**src/rtl/uart_rx_frame_controller.sv**
```systemverilog
// Frame controller behind a UART receiver: hunts for sync, checks length and checksum,
// buffers the payload and drains it over valid/ready while holding off further bytes.
module uart_rx_frame_controller #(
   parameter int         MaxPayload    = 16,
   parameter int         TimeoutClocks = 1024,
   parameter logic [7:0] SyncByte      = 8'hA5
) (
   input  logic       clk,
   input  logic       rst_n,
   input  logic [7:0] rx_byte_in,
   input  logic       rx_byte_valid_in,
   output logic       rx_byte_done_out,
   output logic [7:0] out_byte,
   output logic       out_valid,
   input  logic       out_ready,
   output logic       out_last,
   output logic       frame_ok_out,
   output logic       frame_error_out,
   output logic [1:0] error_code_out,
   output logic       busy_out
);
   localparam int AW = (MaxPayload > 1) ? $clog2(MaxPayload) : 1;
   localparam int TW = $clog2(TimeoutClocks + 1);

   typedef enum logic [2:0] {HUNT, LEN, PAYLOAD, CHECK, DRAIN} state_t;
   state_t state, state_next;

   logic [7:0]    len, idx, rd, sum;
   logic [7:0]    rd_inc, sum_chk;
   logic [TW-1:0] tcnt;
   logic [7:0]    mem [MaxPayload];
   logic          consume, xfer, timeout_hit, len_bad, sum_ok, err_set;
   logic [1:0]    err_code;

   // The done pulse itself blocks a second consume while the receiver still shows valid.
   assign consume     = rx_byte_valid_in && !rx_byte_done_out && (state != DRAIN);
   assign xfer        = out_valid && out_ready;
   assign timeout_hit = (tcnt == TW'(TimeoutClocks - 1));
   assign len_bad     = (rx_byte_in == 8'd0) || (rx_byte_in > 8'(MaxPayload));
   assign sum_chk     = sum + rx_byte_in;
   assign sum_ok      = (sum_chk == 8'd0);
   assign rd_inc      = rd + 8'd1;

   always_ff @(posedge clk or negedge rst_n) begin
      if (!rst_n) state <= HUNT;
      else        state <= state_next;
   end

   always_comb begin
      state_next = state;
      err_set    = 1'b0;
      err_code   = 2'd0;
      case (state)
         HUNT: if (consume && rx_byte_in == SyncByte) state_next = LEN;
         LEN: begin
            if (consume) begin
               if (len_bad) begin
                  state_next = HUNT;
                  err_set    = 1'b1;
                  err_code   = 2'd1;
               end else begin
                  state_next = PAYLOAD;
               end
            end else if (timeout_hit) begin
               state_next = HUNT;
               err_set    = 1'b1;
               err_code   = 2'd3;
            end
         end
         PAYLOAD: begin
            if (consume) begin
               if (idx == len - 8'd1) state_next = CHECK;
            end else if (timeout_hit) begin
               state_next = HUNT;
               err_set    = 1'b1;
               err_code   = 2'd3;
            end
         end
         CHECK: begin
            if (consume) begin
               if (sum_ok) begin
                  state_next = DRAIN;
               end else begin
                  state_next = HUNT;
                  err_set    = 1'b1;
                  err_code   = 2'd2;
               end
            end else if (timeout_hit) begin
               state_next = HUNT;
               err_set    = 1'b1;
               err_code   = 2'd3;
            end
         end
         DRAIN:   if (xfer && out_last) state_next = HUNT;
         default: state_next = HUNT;
      endcase
   end

   always_ff @(posedge clk or negedge rst_n) begin
      if (!rst_n) begin
         rx_byte_done_out <= 1'b0;
         frame_ok_out     <= 1'b0;
         frame_error_out  <= 1'b0;
         error_code_out   <= 2'd0;
         busy_out         <= 1'b0;
         out_valid        <= 1'b0;
         out_byte         <= 8'd0;
         out_last         <= 1'b0;
         len              <= 8'd0;
         idx              <= 8'd0;
         rd               <= 8'd0;
         sum              <= 8'd0;
         tcnt             <= '0;
      end else begin
         rx_byte_done_out <= consume;
         frame_ok_out     <= (state == CHECK) && consume && sum_ok;
         frame_error_out  <= err_set;
         busy_out         <= (state_next != HUNT);
         if (err_set) error_code_out <= err_code;
         // A consumed byte wins over a timeout reached in the same cycle.
         if (consume || state == HUNT || state == DRAIN) tcnt <= '0;
         else                                            tcnt <= tcnt + 1'b1;
         case (state)
            LEN: if (consume && !len_bad) begin
               len <= rx_byte_in;
               idx <= 8'd0;
               sum <= rx_byte_in;
            end
            PAYLOAD: if (consume) begin
               idx <= idx + 8'd1;
               sum <= sum_chk;
            end
            CHECK: if (consume && sum_ok) begin
               out_valid <= 1'b1;
               out_byte  <= mem[0];
               out_last  <= (len == 8'd1);
               rd        <= 8'd0;
            end
            DRAIN: if (xfer) begin
               if (out_last) begin
                  out_valid <= 1'b0;
                  out_last  <= 1'b0;
               end else begin
                  rd       <= rd_inc;
                  out_byte <= mem[rd_inc[AW-1:0]];
                  out_last <= (rd_inc == len - 8'd1);
               end
            end
            default: ;
         endcase
      end
   end

   always_ff @(posedge clk) begin
      if (state == PAYLOAD && consume) mem[idx[AW-1:0]] <= rx_byte_in;
   end
endmodule
```
**config.mk**
```make
export PLATFORM = asap7
export DESIGN_NAME = uart_rx_frame_controller
export DESIGN_NICKNAME = d
export VERILOG_FILES = /design/src/rtl/uart_rx_frame_controller.sv
export SDC_FILE = /design/constraint.sdc
export NUM_CORES = 1
export LEC_CHECK = 0
export ABC_AREA = 1
export BUFFER_PORTS_ARGS = -buffer_cell BUFx2_ASAP7_75t_R
export CORE_UTILIZATION = 27
export CORNER = BC
export DETAILED_ROUTE_END_ITERATION = 6
export GPL_ROUTABILITY_DRIVEN = 0
export PLACE_DENSITY = 0.48
export RECOVER_POWER = 100
export SYNTH_ARGS = -nofsm -noshare
export SYNTH_HDL_FRONTEND = slang
export SYNTH_SLANG_ARGS = --single-unit
```
**constraint.sdc**
```tcl
# times in ps, capacitances in fF
create_clock -name clk -period 1080 [get_ports clk]
set_clock_uncertainty 20 [all_clocks]
set_input_delay 216 -clock clk [delete_from_list [all_inputs] [get_ports clk]]
set_output_delay 216 -clock clk [all_outputs]
set_load 10 [all_outputs]
```
==> results.txt, run 1 <==
* Result of the run: finished clean
- RSZ-0062 raised after global routing: no
- Across all register-to-register paths, the minimum setup slack is around 580 ps.
- For this configuration, the core starts out at a cell density of 0.2726.
- Clock sink count: 190
- Global Route Usage Sum: 0.06493
- Final worst-path setup slack: between 400 and 500 ps
* Antenna cells: 0
- Level count of the clock H-tree: 4
- Remaining global-route overflow: 0
* DIE HEIGHT: around 26 um
- Max cap viols: 0
- Power density over the cells: between 5000 and 6000 nW/um2
- Synthesized area per cell: approximately 0.13 um2
- At the pin with the least slew margin, the transition time is 232.2 ps.
- Clock latency on the worst-skew pair: 62 ps
- Post-route DRC: 0
- For the final routed database, the setup TNS stands at 0 ps.
- Measured in cells, the most critical reg-to-reg path has a length of 12.
* Tmin final: between 600 and 700 ps
- TritonCTS created 17 clock buffers.
- In this run the clock root is driven by a BUFx8.
* Yosys reg bits: 190
* Final Hold Viols: 0
- In this run the horizontal extent of the chip is 25.66 um.
- STA puts the critical path data required time at between 1000 and 1500 ps.
- For this design, the CTS-stage hold fixing added 0 buffers.
* Total Nets Final: 1204
* Async set or reset register ratio after synthesis: 0.3263
- Tcrit/Tclk final: 0.5586
- The first routing iteration left about 250 violations.
- Max_slew headroom: 0.2743
* Arrival time at the worst endpoint: 634 ps
- STA classifies the critical path startpoint as an input pin.
- The clock passes through at most 2 buffers.
- Reg-to-Reg Start: rd[0]$_DFFE_PN0P_
- ANT nets after route: 0
* Leading register cell type out of synthesis: DFFHQNx1
* # IOs: 28
- Post-synthesis cell area: around 150 um2
- The final count of pins violating max slew came to 0.
- In this run the worst setup path begins at rx_byte_in[0].
- Fill count: 2519
* Wire length of the first global-routing pass: between 5000 and 6000 um
* CTS tree: done
- Count of input and output buffers: 27
* Floorplan core area: approximately 550 um2
- Endpoint kind of the worst setup timing path: register
- Prior to clock tree synthesis, the placed netlist has a worst setup slack of slightly below 500 ps.
- The final layout contains routed wiring with a total length of about 3500 um.
- The number of global-route vias before repair was 8646.
* End of the worst register-to-register path: out_byte[3]$_DFFE_PN0P_
* Total number of placement rows: just under 90
* Fraction of final layout cells sized beyond drive strength 1: 0.2088
- Number of library cell types mapped by synthesis: 43
- After technology mapping, the gate count stands at roughly 1.1k.
- Number of resized instances in the post-cts repair step: 0
- Type of the worst min-delay path: register to register
* Number of post-CTS setup repair buffers: 0
- For this run, the register share of the synthesized area comes to 0.4026.
* Detailed-route via count: a little under 10k
- Reg clk slew, reported paths: between 10 and 15 ps
- Setup violations remaining at the end of the flow were counted as 0.
- Per-cell routed wire length: 2.563 um
- The analysis attributes to cell leakage a power of approximately 0.097 uW.
- Entering global routing, the biggest net connects 63 pins.
- Worst VDD drop: about 1700 uV
* DIE AREA: ~660 um2
- For this run, the number of Yosys warnings is 1.
* Vias per cell: 7.197
* Destination of the critical timing path: out_byte[0]$_DFFE_PN0P_
- Number of detailed-routing iterations run before antenna repair: 4
- Area growth from synthesis to layout: 7.507%
- Maximum achievable frequency: approximately 1700 MHz
* CP max FO: 19
* Placed wire-length estimate after detailed placement: 2390 um
- Type of the worst setup path: input pin to register
==> synth_stat cells (2+ instances only) <==
library cell | instances | area [um2]
AND3x1 | 26 | 2.274
NAND2x1 | 166 | 14.52
AND4x1 | 5 | 0.5103
DFFASRHQNx1 | 62 | 23.50
NOR3x1 | 2 | 0.3208
NOR2x2 | 5 | 0.7290
XNOR2x2 | 8 | 1.283
INVx1 | 128 | 5.599
NAND2x2 | 3 | 0.4374
AND2x2 | 17 | 1.487
INVx2 | 6 | 0.3499
BUFx2 | 52 | 3.791
BUFx6f | 3 | 0.4374
OR4x1 | 4 | 0.4082
OA22x2 | 11 | 1.604
XOR2x2 | 36 | 5.774
AOI21x1 | 27 | 3.149
NOR2x1 | 119 | 10.41
AOI22x1 | 11 | 1.604
AOI211x1 | 5 | 0.8748
INVx3 | 2 | 0.1458
BUFx3 | 7 | 0.6124
OAI22x1 | 7 | 1.021
OAI21x1 | 49 | 5.715
OA21x2 | 95 | 9.696
AO21x1 | 97 | 8.486
AOI221x1 | 2 | 0.4082
AO22x1 | 13 | 1.706
NAND3x1 | 15 | 2.406
AO32x1 | 4 | 0.4666
OA211x2 | 6 | 0.6998
DFFHQNx1 | 128 | 37.32
AO221x1 | 10 | 1.458
OR2x2 | 6 | 0.5249
==> routing by layer <==
layer  wire length [um]  vias to the layer above  global-route usage
M4                  205                       34             0.01649
M2                 1693                     5756              0.1736
M1                    -                     3762                   -
M7                    0                        -                   0
M3                 1589                      351              0.1171
M6                    0                        0                   0
M5                   38                        0             0.01058
==> cell usage in the layout, fill, tap and decap left out, types with 16 or more instances in the layout <==
| cell type | synthesis | final |
|---|---|---|
| AO21x1 | 97 | 97 |
| BUFx2 | 52 | 29 |
| DFFASRHQNx1 | 62 | 62 |
| NOR2x1 | 119 | 119 |
| OAI21x1 | 49 | 49 |
| INVx1 | 128 | 131 |
| TIEHIx1 | 1 | 62 |
| DFFHQNx1 | 128 | 128 |
| XOR2x2 | 36 | 36 |
| AND3x1 | 26 | 26 |
| OA21x2 | 95 | 95 |
| NAND3x1 | 15 | 16 |
| NAND2x1 | 166 | 168 |
| AND2x2 | 17 | 17 |
| BUFx16f | 0 | 16 |
| AOI21x1 | 27 | 27 |
==> where the power goes <==
group / switching (uW) / internal, uW / leakage, uW / total, uW
Clock: 115 / 163 / 0.00657 / 278
Combinational: 195 / 120 / 0.0664 / 315
Sequential: 13.9 / 254 / 0.0239 / 268
Total: 324 / 538 / 0.0969 / 862
==> cell families (layout without fill, tap and decap cells) <==
family	count (synthesis)	count (layout)	share of synthesized area
XOR/XNOR	44	44	0.04670
flip-flops	190	190	0.4026
AND/OR/NAND/NOR	372	372	0.2292
adder cells (fa/ha/maj)	2	2	0.002219
buffers and inverters	200	195	0.07488
AO/OA/AOI/OAI	337	337	0.2441
other	1	62	0.0002895
==> per-stage QoR <==
stage | power (uW) | utilization | area (um2) | instances | hold slack (ps)
2_1_floorplan | 533.9 | - | 153.8 | 1207 | 16.81
3_3_place_gp | 593.9 | 0.2810 | 155.8 | 1346 | 17.95
3_5_place_dp | 593.2 | 0.2810 | 155.8 | 1346 | 18.22
4_1_cts | 869.6 | 0.2936 | 162.7 | 1376 | 18.41
5_1_grt | 891.1 | 0.2930 | 162.4 | 1376 | 19.06
6_report | 862.0 | 0.2930 | 162.4 | 1376 | 18.16
==> critical path, stage by stage <==
cell	delay, ps
BUFx2	28
INVx1	38
NOR2x1	23
FAx1	75
INVx1	17
AOI21x1	10
NAND2x1	12
NOR2x1	11
OAI21x1	9
NOR2x2	9
NAND2x1	14
NOR2x2	9
NAND3x1	45
NAND2x1	68
NAND2x1	24
NAND2x1	8
==> how the worst min path moves through the flow <==
stage,cells after the start,slack (ps),to,start
6_report,1,18,out_byte[3]$_DFFE_PN0P_,out_byte[3]$_DFFE_PN0P_
5_1_grt,1,19,rd[5]$_DFFE_PN0P_,rd[5]$_DFFE_PN0P_
4_1_cts,1,18,rd[5]$_DFFE_PN0P_,rd[5]$_DFFE_PN0P_
3_5_place_dp,1,18,rd[5]$_DFFE_PN0P_,rd[5]$_DFFE_PN0P_
3_3_place_gp,1,18,rd[5]$_DFFE_PN0P_,rd[5]$_DFFE_PN0P_
2_1_floorplan,1,17,out_byte[3]$_DFFE_PN0P_,out_byte[3]$_DFFE_PN0P_
==> state kept, by name (all words and copies together), names as in the netlist, 2 cells and up <==
signal / cells
mem: 128
tcnt: 11
idx: 8
len: 8
out_byte: 8
rd: 8
sum: 8
state: 3
error_code_out: 2
==> cell type report <==
| class | instances | area (um2) | share of cell area |
|---|---|---|---|
| clock buffer | 22 | 6.036 | 0.03716 |
| clock inverter | 8 | 0.9477 | 0.005834 |
| inverter | 136 | 6.036 | 0.03716 |
| multi-input combinational | 755 | 78.66 | 0.4842 |
| sequential | 190 | 60.83 | 0.3745 |
| tap | 174 | 5.074 | 0.03124 |
| tie | 62 | 2.712 | 0.01670 |
| timing repair buffer | 29 | 2.143 | 0.01319 |
Note: power is estimated with default switching activity, not from simulation.
==> run 2: changes to the inputs <==
--- a/config.mk
+++ b/config.mk
@@ -5,13 +5,13 @@
 export SDC_FILE = /design/constraint.sdc
 export NUM_CORES = 1
 export LEC_CHECK = 0
-export ABC_AREA = 1
+export ABC_AREA = 0
 export BUFFER_PORTS_ARGS = -buffer_cell BUFx2_ASAP7_75t_R
 export CORE_UTILIZATION = 27
 export CORNER = BC
 export DETAILED_ROUTE_END_ITERATION = 6
 export GPL_ROUTABILITY_DRIVEN = 0
-export PLACE_DENSITY = 0.48
+export PLACE_DENSITY = 0.5
 export RECOVER_POWER = 100
 export SYNTH_ARGS = -nofsm -noshare
 export SYNTH_HDL_FRONTEND = slang
==> constraint.sdc (replaced) <==
# times in ps, capacitances in fF
create_clock -name clk -period 550 [get_ports clk]
set_clock_uncertainty 20 [all_clocks]
set_input_delay 110 -clock clk [delete_from_list [all_inputs] [get_ports clk]]
set_output_delay 110 -clock clk [all_outputs]
set_load 10 [all_outputs]
==> run 2 against run 1 <==
Compared with the run above: die area fell by 2.9%; flip-flop and latch count unchanged; register-to-register slack got worse by 460 ps; via count decreased by 1.9%; clock power grew 110%; utilization is 0.30 points higher; hold slack better by 3.7 ps; clock-buffer cell count shrank 1; combinational power decreased by 73%; non-clock buffer count is 5 higher; critical endpoint unchanged.
==> results.txt, run 2 <==
- The flow ran to the end, and the final reports show no timing, DRC or antenna violations.
- Fraction of final layout cells sized beyond drive strength 1: 0.2667
- Endpoint with the worst hold slack: sum[7]$_DFFE_PN0P_
- Counting instances, the worst hold path has a depth of 1.
* Worst VDD drop: ~2900 uV
- Wire segments on M3 add up to around 1500 um in the final route.
- On the critical path, the stage with the largest delay is an instance of AND5x1.
- STA classifies the critical path endpoint as a register.
* CP max FO: 22
- For this block, wires on M2 add up to 1536 um.
* Smallest hold slack: 21.83 ps
- Total number of yosys warnings: 1
- Setup Slack @ Placement: just over 80 ps
* Wirelength, routed: roughly 3200 um
- Data arrives at the worst endpoint at roughly 480 ps.
- Count of input and output buffers: 27
- Entering global routing, the biggest net connects 63 pins.
- Vias per cell: approximately 7.6
- The startpoint identified for the worst register-to-register timing path is sum[0]$_DFFE_PN0P_.
- Wire segments on M4 add up to around 180 um in the final route.
* Total number of placement rows: 85
- Clock latency on the worst-skew pair: around 63 ps
* Initial drt markers: roughly 200
- ANT nets after route: 0
- In the routed design, unresolved DRC markers number 0.
* DIE HEIGHT: about 25 um
* Type of the worst setup path: input pin to register
* Remaining global-route overflow: 0
- Post-synthesis cell area: 146.3 um2
* Tcrit/Tclk final: 0.8243
- Per-cell routed wire length: 2.534 um
- Final worst-path setup slack: ~97 ps
- Pin placement for this block handled 28 I/O pins.
* Share of the core filled with cells: 0.2961
* Top cells by instance count after synthesis: 150 x AO21x1, 128 x DFFHQNx1, 104 x NOR2x1
- Library cell with the highest instance count after synthesis: AO21x1
* Maximum achievable frequency: 2206 MHz
* Worst EP required: 573 ps
* Area growth from synthesis to layout: 7.875%
- Highest-count cells in the layout ignoring fill and taps: 151 x AO21x1, 128 x DFFHQNx1, 105 x NOR2x1
- Fill count: around 2.4k
* Most common library cell in the layout ignoring fill and taps: AO21x1
- Cell taking the most area after synthesis: DFFHQNx1
- Across the run, the number of max-cap violations was 0.
- Total Nets Final: 1110
- In this run the worst hold path is classified as register to register.
- Number of flip-flops under the largest register name: approximately 130
* Floorplan core area: around 530 um2
- Wire length of the first global-routing pass: between 4000 and 5000 um
* Final Hold Viols: 0
- DIE AREA: 638.8 um2
* FF-to-FF path depth: 11
- Die X-Extent: roughly 25 um
- Instance count after placement with tap cells included: 1248
- Number of detailed-routing iterations run before antenna repair: 4
- Number of cells in the finished layout apart from fillers: about 1.3k
- A synthesized cell averages roughly 0.14 um2.
* Worst-Margin Slew: approximately 210 ps
- The signal on the critical path passes through BUFx2 -> AND2x2 -> FAx1 -> INVx1 -> MAJx2 -> OAI21x1 -> XOR2x2 -> AND3x1 -> AND5x1 -> AO21x1 -> AO21x2.
- CTS tree: done
- Origin of the worst min-delay path: sum[7]$_DFFE_PN0P_
* Fin. max-slew vios: 0
- Antenna cells: 0
* Global Route Usage Sum: 0.06157
* CP Launch Type: input pin
- Master cell of the clock root buffer: BUFx8
- The tree built by TritonCTS fans out to 190 sinks.
- Dividing total power by cell area gives a power density of around 7400 nW/um2.
* Clock buffers created by TritonCTS: 17
* Vias in the first global route: ~8.6k
- Counting along the longest clock path gives a buffer depth of 2.
- The synthesized design contains 190 register bits.
* Detailed-route via count: roughly 9.7k
* Final setup fails: 0
- Synthesis handed over a netlist of about 1.1k instances.
- Of the post-synthesis cell area, the dominant cell type holds 0.2552.
* RSZ-0062 raised after global routing: no
- The worst register-to-register path ends at out_byte[0]$_DFFE_PN0P_.
- Setup total negative slack on the finished layout was measured at 0 ps.
* Initial standard-cell utilization of the core: 0.2745
- Flop2flop setup slack: ~120 ps
- Once detailed placement completed, the half-perimeter wirelength came to approximately 2100 um.
- Async set or reset register ratio after synthesis: 0.3263
* Number of post-CTS setup repair buffers: 0
* Area contributors post-synth: DFFHQNx1 26%, DFFASRHQNx1 16%, AO21x1 9.0%, NOR2x1 6.2%, OA21x2 5.3%
- The H-tree generated during clock tree synthesis spans 4 levels.
- Headroom to the max-slew limit came out at 0.3472.
- Reg clk slew, reported paths: 11 ps
- The share of the Yosys chip area taken by registers is 0.4159.
- In this run the static leakage power is 0.1036 uW.
- Synthesis instantiated between 40 and 50 different standard cells from the library.
- Maximum cell stage delay along the critical path: ~66 ps
- Hold_buf cts: 0
- Leading register cell type out of synthesis: DFFHQNx1
- Number of resized instances in the post-cts repair step: 0
- Uppermost routed layer: M5
- Counting I/O delays and the setup requirement, the final critical path takes roughly 450 ps.
## run 2: changes by cell type after synthesis, sizes merged, moves of 21 or more
cell / change
NAND2: -101
INV: -82
AO21: +57
OR3: +38
OAI21: -35
XNOR2: +26
XOR2: -24
AND2: +23
BUF: +21
## run 2: layout make-up
cell class / count / area (um2) / area share
clock inverter: 11 / 2.464 / 0.01562
sequential: 190 / 60.83 / 0.3855
clock buffer: 21 / 6.211 / 0.03936
tie: 62 / 2.712 / 0.01719
tap: 170 / 4.957 / 0.03142
inverter: 54 / 2.406 / 0.01525
timing repair buffer: 34 / 2.639 / 0.01673
multi-input combinational: 738 / 75.57 / 0.4789
## run 2: per-layer routing
layer / up-vias / GRT usage
M7: - / 0
M6: 0 / 0
M5: 0 / 0.01279
M4: 48 / 0.01534
M3: 349 / 0.1132
M2: 5630 / 0.1603
M1: 3689 / -
## run 2: critical path: cells and delay by family
family	cells	cell delay, ps
fa+ha+maj	2	54
compound gates	3	103
simple gates	3	113
xor+xnor	1	27
buf+inv	2	51
## run 2: where the power goes
part | internal (uW) | total (uW) | switching (uW)
Sequential | 479 | 488 | 8.32
Clock | 342 | 593 | 251
Combinational | 35.7 | 85.8 | 50.0
Total | 857 | 1170 | 309
## run 2: cells by family after synthesis
family,count (synthesis),share of synthesized area
xor+xnor,46,0.05044
buf+inv,139,0.06071
flops,190,0.4159
fa+ha+maj,3,0.003190
compound gates,344,0.2491
simple gates,345,0.2204
other cells,1,0.0002990
## run 2: how the worst max path moves through the flow
| stage | start | endpoint | slack [ps] | depth (start not counted) |
|---|---|---|---|---|
| 2_1_floorplan | rx_byte_in[0] | out_byte[0]$_DFFE_PN0P_ | 124 | 13 |
| 5_1_grt | rx_byte_in[0] | out_byte[0]$_DFFE_PN0P_ | 87 | 11 |
| 4_1_cts | rx_byte_in[0] | out_byte[0]$_DFFE_PN0P_ | 144 | 11 |
| 3_5_place_dp | rx_byte_in[0] | out_byte[0]$_DFFE_PN0P_ | 82 | 11 |
| 3_3_place_gp | rx_byte_in[0] | out_byte[0]$_DFFE_PN0P_ | 85 | 11 |
| 6_report | rx_byte_in[0] | out_byte[0]$_DFFE_PN0P_ | 97 | 11 |
## run 2: metrics by stage
step	cell area, um2	total power (uW)
2_1_floorplan	148.9	575.9
3_3_place_gp	150.1	589.1
3_5_place_dp	150.1	589.2
4_1_cts	158.7	1175
5_1_grt	157.8	1195
6_report	157.8	1166
==> run 3: changes to the inputs <==
==> constraint.sdc (replaced) <==
# times in ps, capacitances in fF
create_clock -name clk -period 380 [get_ports clk]
set_clock_uncertainty 20 [all_clocks]
set_input_delay 76 -clock clk [delete_from_list [all_inputs] [get_ports clk]]
set_output_delay 76 -clock clk [all_outputs]
set_load 10 [all_outputs]
==> run 3 against run 2 <==
Compared with the run above: largest cell class unchanged; total power grew 44%; critical path depth grew 1; sequential power up 45%; flip-flop and latch count unchanged; register-to-register slack got worse by 100 ps; wire length hardly changed; setup slack got worse by 78 ps; non-clock buffer count increased by 22; clock-buffer cell count up 4; first-iteration DRC count is 31% higher; sequential share of layout area fell by 0.13 points.
==> results.txt, run 3 (synthesis results as in run 2) <==
- In this run the most critical hold path is launched from rx_byte_in[2].
- The H-tree was split into 4 levels.
* Number of resized instances in the post-cts repair step: 0
- Antenna cells: 0
- From synthesis to final layout, the design area changed by 8.243%.
- In this run the critical register-to-register path is launched from sum[0]$_DFFE_PN0P_.
* Most common library cell in the layout ignoring fill and taps: AO21x1
- Max_slew headroom: 0.3253
- Of all nets on the critical path, the largest fanout is 12.
- CTS tree: done
- Worst-Margin Slew: ~220 ps
- Dividing the detail-routed wire length by the instance count gives 2.491 um.
- Wirelength, routed: approximately 3200 um
- Initial standard-cell utilization of the core: 0.2745
- The number of global-route vias before repair is roughly 8.6k.
- Type of the worst setup path: register to register
* Total number of placement rows: 85
- Power density over the cells: around 11000 nW/um2
- The floorplan step defined a core boundary enclosing about 530 um2.
* Number of flip-flops under the largest register name: 128
- For flop-to-flop paths, the worst setup slack is roughly 19 ps.
- In the final layout, the share of cells above drive strength 1 is 0.2812.
- In the layout the commonest cells are 150 x AO21x1, 128 x DFFHQNx1, 104 x NOR2x1.
- Setup violations remaining at the end of the flow were counted as 0.
* Die X-Extent: 25.28 um
- After detailed routing, the wire length on M2 is between 1500 and 2000 um.
- The die covers 638.8 um2.
- The final count of pins violating max slew was 0.
- IR analysis of the VDD net gives a maximum drop of 3979 uV.
- In this run, the number of DRC markers left after iteration 0 of detailed routing was between 200 and 300.
* Setup Slack @ Placement: approximately 18 ps
- Worst EP required: 414 ps
* CP Launch Type: register
- Dividing the detail-routed via count by the number of cells gives ~7.5.
* Clock latency on the worst-skew pair: between 70 and 80 ps
- Clock sink count: 190
- The worst setup path is captured at a register.
- For this design the static power due to leakage is roughly 0.11 uW.
* Final worst-path setup slack: roughly 19 ps
- Wire length of the first global-routing pass: a little under 5000 um
- Wire length on M4: between 150 and 200 um
* # IOs: 28
* Tcrit/Tclk final: 0.9512
- Maximum achievable frequency: around 2800 MHz
* Type of the worst min-delay path: input pin to register
* Post-route DRC: 0
- Endpoint with the worst hold slack: sum[2]$_DFFE_PN0P_
* ANT nets after route: 0
* Arrival time at the worst endpoint: 396 ps
* Smallest hold slack: 15.36 ps
- The final route contains ~9.7k vias.
* Sum of M3 wire segment lengths after detailed routing: roughly 1500 um
* Master cell of the clock root buffer: BUFx8
- Total Power Consumption: 1684 uW
- For the worst flop-to-flop path, the logic depth is 12.
- The number of hold-slack violations in the final timing report was 0.
* End of the worst register-to-register path: rd[4]$_DFFE_PN0P_
- Setup repair after global routing left no endpoint under its margin.
- Global Route Usage Sum: 0.06207
* Result of the run: finished clean
- From bottom edge to top edge, the die measures around 25 um.
- Max cap viols: 0
- The routed design could run at a clock period as short as around 360 ps.
* Hold_buf cts: 0
- Once the clock tree was built, the setup fixing pass inserted 0 buffers.
- Summed over all nets, the half-perimeter wirelength after detailed placement is around 2200 um.
* Reg clk slew, reported paths: between 10 and 15 ps
- Number of detailed-routing iterations run before antenna repair: 4
- The filler cells instantiated in the layout total 2385.
* Total Nets Final: roughly 1.1k
- Maximum number of pins on one net before global-route repair: 63
- Remaining global-route overflow: 0
- Along the worst hold path, the cell count comes to 3.
- Count of input and output buffers: 27
* Clock buffers created by TritonCTS: 17
- The clock passes through at most 2 buffers.
* Final setup TNS: 0 ps
run 3: cell count changes in the layout (fill, tap and decap cells not counted), moves of 2 or more:
cell	previous run	this run
INVx5	4	1
BUFx2	27	35
INVx6	0	2
BUFx3	6	22
CKINVDCx8	3	0
CKINVDCx6p67	2	0
BUFx4f	2	4
run 3: metal layers:
metal | GRT usage | vias up
M1 | - | 3732
M5 | 0.01761 | 2
M6 | 0 | 0
M4 | 0.01673 | 37
M3 | 0.1132 | 329
M2 | 0.1573 | 5610
M7 | 0 | -
run 3: through the flow:
| step | cells | instance area [um2] | utilization |
|---|---|---|---|
| after floorplan | 1129 | 149.0 | - |
| after global placement | 1270 | 152.0 | 0.2852 |
| after detailed placement | 1270 | 152.0 | 0.2852 |
| after CTS | 1301 | 159.3 | 0.2990 |
| after global routing | 1301 | 158.3 | 0.2971 |
| final | 1301 | 158.3 | 0.2971 |
run 3: cell type report:
type / count / area (um2) / area share
sequential: 190 / 60.83 / 0.3842
clock inverter: 6 / 0.5686 / 0.003591
multi-input combinational: 738 / 75.58 / 0.4774
tie: 62 / 2.712 / 0.01713
inverter: 54 / 2.406 / 0.01519
timing repair buffer: 56 / 4.476 / 0.02827
tap: 170 / 4.957 / 0.03131
clock buffer: 25 / 6.794 / 0.04291
run 3: worst max-delay path by stage:
stage	slack [ps]	start	cells after the start	endpoint
after detailed placement	18	rx_byte_in[0]	11	rd[5]$_DFFE_PN0P_
after CTS	36	sum[0]$_DFFE_PN0P_	12	out_valid$_DFFE_PN0P_
after global placement	20	rx_byte_in[0]	12	out_valid$_DFFE_PN0P_
after floorplan	1	rx_byte_in[0]	13	out_byte[0]$_DFFE_PN0P_
final	19	sum[0]$_DFFE_PN0P_	12	rd[4]$_DFFE_PN0P_
after global routing	12	sum[0]$_DFFE_PN0P_	12	rd[4]$_DFFE_PN0P_
run 3: worst max-delay path: stages (launching register included):
cell	delay [ps]
DFFASRHQNx1	52
INVx1	15
AND2x2	21
FAx1	18
BUFx2	21
XNOR2x2	25
XNOR2x2	20
AND4x1	22
AND3x1	21
AND5x1	35
AO21x2	30
BUFx2	27
OAI22x1	10
run 3: power by group:
| part | leakage [uW] | internal [uW] | total, uW | switching (uW) |
|---|---|---|---|---|
| clock | 0.00716 | 520 | 848 | 328 |
| combinational | 0.0752 | 55.3 | 129 | 74.0 |
| sequential | 0.0229 | 694 | 706 | 12.0 |
